$ cat src/rtl/mdu.sv
// Iterative RV32M multiply/divide unit: shift-add multiply, restoring divide.
// Optional MDU_FAST_MUL_EN replaces the iterative multiply with a one-cycle product.
module mdu #(
    parameter int XLEN  = 32,
    parameter int CNT_W = $clog2(XLEN) + 1
) (
    input  logic            i_clk,
    input  logic            i_rst,
    input  logic            i_valid,
    output logic            o_ready,
    input  logic [2:0]      i_op,
    input  logic [XLEN-1:0] i_a,
    input  logic [XLEN-1:0] i_b,
    input  logic            i_kill,
    output logic            o_valid,
    input  logic            i_ready,
    output logic [XLEN-1:0] o_result
);

    typedef enum logic [1:0] {IDLE, CALC, DONE} state_t;

    localparam logic [XLEN-1:0] MIN = {1'b1, {(XLEN-1){1'b0}}};

    state_t            state;
    logic [2:0]        op;
    logic [CNT_W-1:0]  cnt;
    logic              neg;
    logic [2*XLEN-1:0] prod;   // mul: {accumulator, multiplier}; div: low half dividend -> quotient
    logic [XLEN-1:0]   opb;    // multiplicand or divisor
    logic [XLEN-1:0]   rem;

    // Request decode
    logic            a_signed, b_signed, a_neg, b_neg, sign, b_zero, ovf;
    logic [XLEN-1:0] a_mag, b_mag, special;

    always_comb begin
        a_signed = (i_op == 3'b001) || (i_op == 3'b010) || (i_op[2] && !i_op[0]);
        b_signed = (i_op == 3'b001) || (i_op[2] && !i_op[0]);
        a_neg    = a_signed && i_a[XLEN-1];
        b_neg    = b_signed && i_b[XLEN-1];
        a_mag    = a_neg ? -i_a : i_a;
        b_mag    = b_neg ? -i_b : i_b;
        sign     = (i_op[2] && i_op[1]) ? a_neg : (a_neg ^ b_neg);
        b_zero   = (i_b == '0);
        ovf      = !i_op[0] && (i_a == MIN) && (i_b == '1);
        if (b_zero)
            special = i_op[1] ? i_a : '1;
        else
            special = i_op[1] ? '0 : MIN;
    end

    // One iteration step and the sign fix-up applied to its outcome
    logic [XLEN:0]     sum, shifted, diff;
    logic              ge;
    logic [2*XLEN-1:0] mul_next, prod_fix;
    logic [XLEN-1:0]   q_next, rem_next, q_fix, rem_fix, result_fix;

    always_comb begin
        sum      = {1'b0, prod[2*XLEN-1:XLEN]} + (prod[0] ? {1'b0, opb} : '0);
        mul_next = {sum, prod[XLEN-1:1]};
        shifted  = {rem, prod[XLEN-1]};
        diff     = shifted - {1'b0, opb};
        ge       = !diff[XLEN];
        rem_next = ge ? diff[XLEN-1:0] : shifted[XLEN-1:0];
        q_next   = {prod[XLEN-2:0], ge};
        prod_fix = neg ? -mul_next : mul_next;
        q_fix    = neg ? -q_next : q_next;
        rem_fix  = neg ? -rem_next : rem_next;
        if (op[2])
            result_fix = op[1] ? rem_fix : q_fix;
        else
            result_fix = (op[1:0] == 2'b00) ? prod_fix[XLEN-1:0] : prod_fix[2*XLEN-1:XLEN];
    end

`ifdef MDU_FAST_MUL_EN
    logic signed [XLEN:0]     fa, fb;
    logic signed [2*XLEN+1:0] fp;

    always_comb begin
        fa = {a_signed && i_a[XLEN-1], i_a};
        fb = {b_signed && i_b[XLEN-1], i_b};
        fp = fa * fb;
    end
`endif

    always_ff @(posedge i_clk) begin
        if (i_rst) begin
            state    <= IDLE;
            op       <= '0;
            cnt      <= '0;
            neg      <= 1'b0;
            prod     <= '0;
            opb      <= '0;
            rem      <= '0;
            o_result <= '0;
        end else begin
            case (state)
                IDLE: begin
                    if (i_valid && !i_kill) begin
                        op  <= i_op;
                        neg <= sign;
                        if (i_op[2] && (b_zero || ovf)) begin
                            o_result <= special;
                            state    <= DONE;
                        end
`ifdef MDU_FAST_MUL_EN
                        else if (!i_op[2]) begin
                            o_result <= (i_op[1:0] == 2'b00) ? fp[XLEN-1:0] : fp[2*XLEN-1:XLEN];
                            state    <= DONE;
                        end
`endif
                        else begin
                            prod  <= {{XLEN{1'b0}}, i_op[2] ? a_mag : b_mag};
                            opb   <= i_op[2] ? b_mag : a_mag;
                            rem   <= '0;
                            cnt   <= CNT_W'(XLEN);
                            state <= CALC;
                        end
                    end
                end
                CALC: begin
                    if (i_kill) begin
                        state <= IDLE;
                    end else begin
                        prod <= op[2] ? {prod[2*XLEN-1:XLEN], q_next} : mul_next;
                        rem  <= rem_next;
                        cnt  <= cnt - 1'b1;
                        if (cnt == CNT_W'(1)) begin
                            o_result <= result_fix;
                            state    <= DONE;
                        end
                    end
                end
                DONE: begin
                    if (i_kill || i_ready)
                        state <= IDLE;
                end
                default: state <= IDLE;
            endcase
        end
    end

    assign o_ready = (state == IDLE);
    assign o_valid = (state == DONE);

endmodule

$ cat config.mk
export PLATFORM = asap7
export DESIGN_NAME = mdu
export DESIGN_NICKNAME = d
export VERILOG_FILES = /design/src/rtl/mdu.sv
export SDC_FILE = /design/constraint.sdc
export NUM_CORES = 1
export LEC_CHECK = 0
export ABC_CLOCK_PERIOD_IN_PS = 1289
export CELL_PAD_IN_SITES_DETAIL_PLACEMENT = 0
export CELL_PAD_IN_SITES_GLOBAL_PLACEMENT = 2
export CORE_AREA = 1 1 25.9 32.3
export CORNER = WC
export DETAILED_ROUTE_END_ITERATION = 16
export DIE_AREA = 0 0 26.9 33.3
export DONT_BUFFER_PORTS = 1
export MAX_ROUTING_LAYER = M5
export PLACE_DENSITY_LB_ADDON = 0.1
export SYNTH_ARGS = -nofsm -noshare
export SYNTH_HDL_FRONTEND = slang
export SYNTH_SLANG_ARGS = --single-unit
$ cat constraint.sdc
# times in ps, capacitances in fF
create_clock -name i_clk -period 1289 [get_ports i_clk]
set_clock_uncertainty 10 [all_clocks]
set_input_delay 128.9 -clock i_clk [delete_from_list [all_inputs] [get_ports i_clk]]
set_output_delay 128.9 -clock i_clk [all_outputs]
set_load 1 [all_outputs]
==> results.py, run 1 <==
metrics = {
    "power_and_ir_drop": {
        "clockPowerShare_pct": 20.1,
        "powerDensity_nw_per_um2": 2290,
        "p_int_w": 0.000430,
        "pwr-share-comb_pct": 55.9,
        "p_leak_nw": 4510,
        "p_sw_share_pct": 40.9,
        "p_switching_w": 0.000301,
        "finalPower_w": 0.000735,
        "pwr-share-seq_pct": 24.0,
        "ir_drop_v": 0.00102,
    },
    "floorplan": {
        "start_util_pct": 41.8,
        "core_um2": 771,
        "num_io_pins": 106,
        "die_area_um2": 896,
        "die_width_um": 26.9,
        "die_h_um": 33.3,
        "rows": 115,
    },
    "clock_tree": {
        "tritoncts": "built",
        "clk_pin_slew_ps": 22,
        "h-tree-depth": 4,
        "cts_buffers": 17,
        "root_buffer": "BUFx8",
        "insertion_delay_ps": 122,
        "clock_path_buffers": 2,
        "clock_sinks": 172,
        "postCtsSetupRepairBufs": 0,
    },
    "yosys": {
        "ys_warn_count": 1,
        "syn_avg_cell_area_um2": 0.116,
        "synth_compound_area_share_pct": 31.6,
        "ys_async_sr_fraction_pct": 0,
        "synthTopCellsByArea": "DFFHQNx1 16%, XNOR2x2 11%, OA211x2 7.9%, BUFx2 6.1%, AND2x2 6.1%",
        "synth_simple_gate_area_share_pct": 27.9,
        "synth_fp_nets": 2865,
        "ys_seq_area_share_pct": 15.5,
        "synth_top_cell_by_area": "DFFHQNx1",
        "synth_comb_area_leader": "compound AO/OA/AOI/OAI gates",
        "ys_ff_latch": 172,
        "netlist_area_um2": 323,
        "synth-main-ff-cell": "DFFHQNx1",
        "synthCells": 2791,
        "synth_fa_ha_area_share_pct": 1.39,
        "synth_xor_area_share_pct": 14.6,
        "yosysUniqueCellTypes": 46,
        "synth_top_area_share_pct": 15.5,
    },
    "route": {
        "first_pass_iters": 4,
        "vias_per_cell": 9.08,
        "m3_length_mm": 5.17,
        "drt_iter0_markers": 615,
        "drc_errors": 0,
        "wirelength_mm": 10.1,
        "dr_wl_m4_um": 761,
        "drt-m2-wl_mm": 3.93,
        "ant_nets": 0,
        "via_count": 25712,
        "wl_per_cell_um": 3.57,
    },
    "placed_design": {
        "portBuffers": 0,
        "post-place-cells": 2797,
        "dpl_worst_slack_ps": 170,
        "gp_congestion": 0.723,
        "hpwl_mm": 8.07,
    },
    "critical_path": {
        "required_ps": 1386,
        "cp_max_fo": 62,
        "end_kind": "flip-flop",
        "setup.worst_path.start_class": "flip-flop",
        "crit_type": "flip-flop to flip-flop",
        "cp.arrival_ps": 1200,
    },
    "layout": {
        "num_antenna_cells": 0,
        "syn_to_final_growth_pct": -0.348,
        "drive_gt1_share_pct": 43.7,
        "stdcell_count": 2832,
        "layout_common_cells": "225 x AND2x2, 218 x XNOR2x2, 218 x OA211x2",
        "mostFrequentLayoutCell": "AND2x2",
        "finish.net_count": 2663,
    },
    "timing": {
        "slew_headroom_pct": 10.4,
        "worst-slew-pin-transition_ps": 287,
        "worst_hold_slack_ps": 8.65,
        "hold_viol": 0,
        "grt_setup_unrepaired": "no",
        "report.final.setup_viol": 0,
        "layout_min_cycle_time_ps": 1103,
        "setup_tns_ps": 0,
        "fmax_mhz": 907,
        "drv_slew": 0,
        "setup_ws_ps": 186,
        "period_share_pct": 85.5,
    },
    "min_path": {
        "hp-class": "input port to flip-flop",
    },
    "grt": {
        "grt_util_all_layers_pct": 17.0,
        "grt_pass1_wl_mm": 14.2,
        "grt_overflow": 0,
        "grt_pass1_vias": 22559,
        "grt_max_degree": 134,
    },
    "run": {
        "cap_viol_max_count": 0,
    },
    "run_status": {
        "status": "finished clean",
    },
}
final cells by class:
| type | count | area (um2) |
|---|---|---|
| fillers | 4010 | 450 |
| multi-input cells | 2160 | 244 |
| flip-flops and latches | 172 | 50.2 |
| inverters | 170 | 7.52 |
| well taps | 230 | 6.71 |
| clock buffers | 21 | 6.23 |
| repair buffers | 68 | 5.47 |
| clock inverters | 11 | 1.79 |
registers in the layout, summed over array words and instances, names as in the netlist:
signal    flops
neg           1
rem          32
o_result     32
state         2
prod         64
opb          32
op            3
cnt           6
per-stage QoR:
stage	cell area, um2	util, %
after floorplan	323	-
after detailed placement	313	40.6
after global routing	321	41.7
after global placement	313	40.6
after CTS	321	41.7
final	321	41.7
cell families after synthesis:
group,Yosys count
compound gates,852
fa+ha+maj,33
simple gates,981
flops,172
xor+xnor,294
buf+inv,459
power groups by stage:
stage / Clock (W) / Sequential (W) / Combinational (W)
after floorplan: 0 / 0.000162 / 0.000375
after global placement: 0 / 0.000180 / 0.000406
after detailed placement: 0 / 0.000180 / 0.000407
after CTS: 0.000149 / 0.000176 / 0.000409
after global routing: 0.000153 / 0.000178 / 0.000427
final: 0.000148 / 0.000176 / 0.000411
worst max-delay path, stage by stage, from the launching register on:
cell,delay [ps]
DFFHQNx3,162
BUFx6f,83
NOR2x1,44
XNOR2x2,72
OR3x1,52
OAI21x1,29
AND4x1,94
OA21x2,60
XNOR2x2,51
AND5x1,70
AND4x1,76
AND3x1,68
OAI21x1,18
OA211x2,63
OR3x1,45
OA211x2,49
cell usage after synthesis (all sizes together) (3+ instances only):
cell,instances
BUF,289
AND2,225
OA211,218
XNOR2,218
NAND2,197
AO21,178
DFFHQN,172
INV,170
OA21,148
OR3,129
AND3,111
NOR2,94
XOR2,76
AND4,68
OR2,65
OAI22,59
AOI211,42
OAI21,40
AO32,34
OR4,34
AND5,32
MAJ,31
AO221,29
AOI21,29
AO22,20
NOR3,13
OA31,13
AO31,11
AOI22,11
AO211,8
OR5,8
NAND3,5
OA222,4
OA22,4
AOI221,3
routing by layer:
layer | share of wire (%) | GRT usage (%) | vias to the layer above
M1 | - | - | 9515
M2 | 39 | 29.4 | 14689
M3 | 51 | 28.3 | 1352
M4 | 7.5 | 2.62 | 156
M5 | 2.6 | 2.76 | 0
M6 | 0 | - | 0
M7 | 0 | - | -
repair_timing:
item / in CTS / in global routing
endpoints found under the hold margin: 9 / 0
resized for setup: 0 / 0
hold buffers: 3 / 0
worst paths after layout:
check	depth (start not counted)	slack, ps	startpoint	end
min	2	9	i_rst	state[1]$_SDFFE_PP0P_
max reg2reg	15	186	prod[0]$_SDFFE_PP0P_	o_result[26]$_SDFFE_PP0P_
max	15	186	prod[0]$_SDFFE_PP0P_	o_result[26]$_SDFFE_PP0P_
min reg2reg	1	89	cnt[4]$_SDFFE_PP0P_	cnt[4]$_SDFFE_PP0P_
Power figures use the tool's default switching activity.
==> run 2: changes to the inputs <==
--- a/config.mk
+++ b/config.mk
@@ -5,13 +5,14 @@
 export SDC_FILE = /design/constraint.sdc
 export NUM_CORES = 1
 export LEC_CHECK = 0
+export ABC_AREA = 0
 export ABC_CLOCK_PERIOD_IN_PS = 1289
 export CELL_PAD_IN_SITES_DETAIL_PLACEMENT = 0
 export CELL_PAD_IN_SITES_GLOBAL_PLACEMENT = 2
-export CORE_AREA = 1 1 25.9 32.3
+export CORE_AREA = 1 1 26.4 31.7
 export CORNER = WC
 export DETAILED_ROUTE_END_ITERATION = 16
-export DIE_AREA = 0 0 26.9 33.3
+export DIE_AREA = 0 0 27.4 32.7
 export DONT_BUFFER_PORTS = 1
 export MAX_ROUTING_LAYER = M5
 export PLACE_DENSITY_LB_ADDON = 0.1
==> run 2 against run 1 <==
Clock power rose by 12%. Worst hold slack improved by 2.7 ps. Flip-flop and latch count stayed put. Via count rose by 0.40%. Core utilization about the same. Sequential power up 2%. Die area about the same. Routed wire length up 3.2%. First-iteration DRC count fell by 1.6%. Combinational power is 2% lower. Sequential share of layout area hardly changed. Design area grew 0.25%. Largest power group unchanged.
==> results.py, run 2 (synthesis gave the netlist of run 1 again) <==
metrics = {
    "run_status": {
        "status": "finished clean",
    },
    "timing": {
        "layout_min_cycle_time_ps": 1124,
        "drv_slew": 0,
        "fmax_mhz": 889,
        "slew_headroom_pct": 15.3,
        "grt_setup_unrepaired": "no",
        "worst_hold_slack_ps": 11.3,
        "worst-slew-pin-transition_ps": 271,
        "period_share_pct": 87.2,
        "setup_tns_ps": 0,
        "report.final.setup_viol": 0,
        "hold_viol": 0,
    },
    "route": {
        "via_count": 25814,
        "wl_per_cell_um": 3.65,
        "drc_errors": 0,
        "first_pass_iters": 4,
        "drt_iter0_markers": 605,
        "ant_nets": 0,
        "wirelength_mm": 10.5,
        "vias_per_cell": 9.02,
    },
    "layout": {
        "syn_to_final_growth_pct": -0.0949,
        "final_util_pct": 41.7,
        "design_area_um2": 322,
        "mostFrequentLayoutCell": "AND2x2",
        "finish.net_count": 2641,
        "largest_register_ff_count": 64,
        "layout_common_cells": "225 x AND2x2, 218 x XNOR2x2, 218 x OA211x2",
        "fill_cells": 4112,
        "num_antenna_cells": 0,
        "drive_gt1_share_pct": 43.2,
        "top_register": "prod",
    },
    "clock_tree": {
        "tritoncts": "built",
        "clock_path_buffers": 2,
        "cts_buffers": 17,
        "root_buffer": "BUFx8",
        "insertion_delay_ps": 125,
        "clk_pin_slew_ps": 21,
        "clock_sinks": 172,
        "h-tree-depth": 4,
    },
    "power_and_ir_drop": {
        "finalPower_w": 0.000749,
        "powerDensity_nw_per_um2": 2320,
        "ir_drop_v": 0.000940,
        "p_leak_nw": 4500,
    },
    "floorplan": {
        "die_width_um": 27.4,
        "core_um2": 773,
        "rows": 113,
        "num_io_pins": 106,
        "start_util_pct": 41.7,
        "die_h_um": 32.7,
        "die_area_um2": 896,
    },
    "grt": {
        "grt_util_all_layers_pct": 17.7,
        "grt_overflow": 0,
        "grt_pass1_vias": 22383,
        "grt_max_degree": 134,
        "grt_pass1_wl_mm": 14.7,
    },
    "critical_path": {
        "crit_type": "flip-flop to flip-flop",
        "slowest_stage": "BUFx2",
        "cp_num_buf_inv": 2,
        "cp_max_fo": 47,
        "crit_top_cell": "OA211x2",
        "setup.worst_path.start_class": "flip-flop",
        "required_ps": 1391,
        "end_kind": "flip-flop",
        "cp.arrival_ps": 1227,
        "cpLargestDelayFamily": "simple AND/OR/NAND/NOR gates",
        "critPathMaxStageDelay_ps": 146,
        "cp_cell_sequence": "BUFx5 > BUFx2 > NOR2x1 > AND2x2 > OA211x2 > OR2x2 > AO221x1 > AOI21x1 > XOR2x2 > AND5x1 > AND4x1 > AO21x1 > XOR2x2 > OA211x2 > OR3x1 > OA211x2",
    },
    "placed_design": {
        "hpwl_mm": 8.39,
        "post_dp_cell_area_um2": 313,
        "gp_congestion": 0.686,
        "portBuffers": 0,
    },
    "min_path": {
        "hp-class": "input port to flip-flop",
    },
    "run": {
        "cap_viol_max_count": 0,
    },
}
-- run 2: worst paths after layout --
| path | to | slack [ps] | depth (start not counted) | start |
|---|---|---|---|---|
| setup / recovery | o_result[28]$_SDFFE_PP0P_ | 165 | 16 | prod[0]$_SDFFE_PP0P_ |
| hold / removal | state[1]$_SDFFE_PP0P_ | 11 | 2 | i_rst |
| setup reg to reg | o_result[28]$_SDFFE_PP0P_ | 165 | 16 | prod[0]$_SDFFE_PP0P_ |
| hold reg to reg | cnt[4]$_SDFFE_PP0P_ | 89 | 1 | cnt[4]$_SDFFE_PP0P_ |
-- run 2: what timing repair did --
action / 4_1_cts / 5_1_grt
setup buffers: 0 / 0
hold endpoints to repair: 12 / 0
hold buffers: 1 / 0
resized for setup: 0 / 0
-- run 2: cell type report --
| class | count | area (um2) | area share, % |
|---|---|---|---|
| clock buffers | 25 | 7.93 | 2.46 |
| clock inverters | 5 | 1.18 | 0.366 |
| inverters | 170 | 7.52 | 2.33 |
| multi-input cells | 2160 | 244 | 75.6 |
| flip-flops and latches | 172 | 50.2 | 15.6 |
| well taps | 283 | 8.25 | 2.56 |
| repair buffers | 46 | 3.65 | 1.13 |
-- run 2: where the power goes --
| part | total [W] | switching, W | internal [W] |
|---|---|---|---|
| Sequential | 0.000180 | 0.0000297 | 0.000150 |
| Clock | 0.000166 | 0.0000590 | 0.000107 |
| Combinational | 0.000403 | 0.000207 | 0.000192 |
-- run 2: through the flow --
| stage | setup WS, ps | instances |
|---|---|---|
| finish | 165 | 2861 |
| global route | 145 | 2861 |
| CTS | 181 | 2861 |
| detailed placement | 134 | 2830 |
| global placement | 141 | 2830 |
| floorplan | 75.2 | 2791 |
-- run 2: routing by layer --
metal | routed length [um] | global-route usage [%] | share of wire [%] | up-vias
M1 | - | - | - | 9469
M2 | 4000 | 29.8 | 38 | 14901
M3 | 5580 | 30.8 | 53 | 1297
M4 | 638 | 2.36 | 6.1 | 147
M5 | 229 | 2.43 | 2.2 | 0
M6 | 0 | - | 0 | 0
M7 | 0 | - | 0 | -
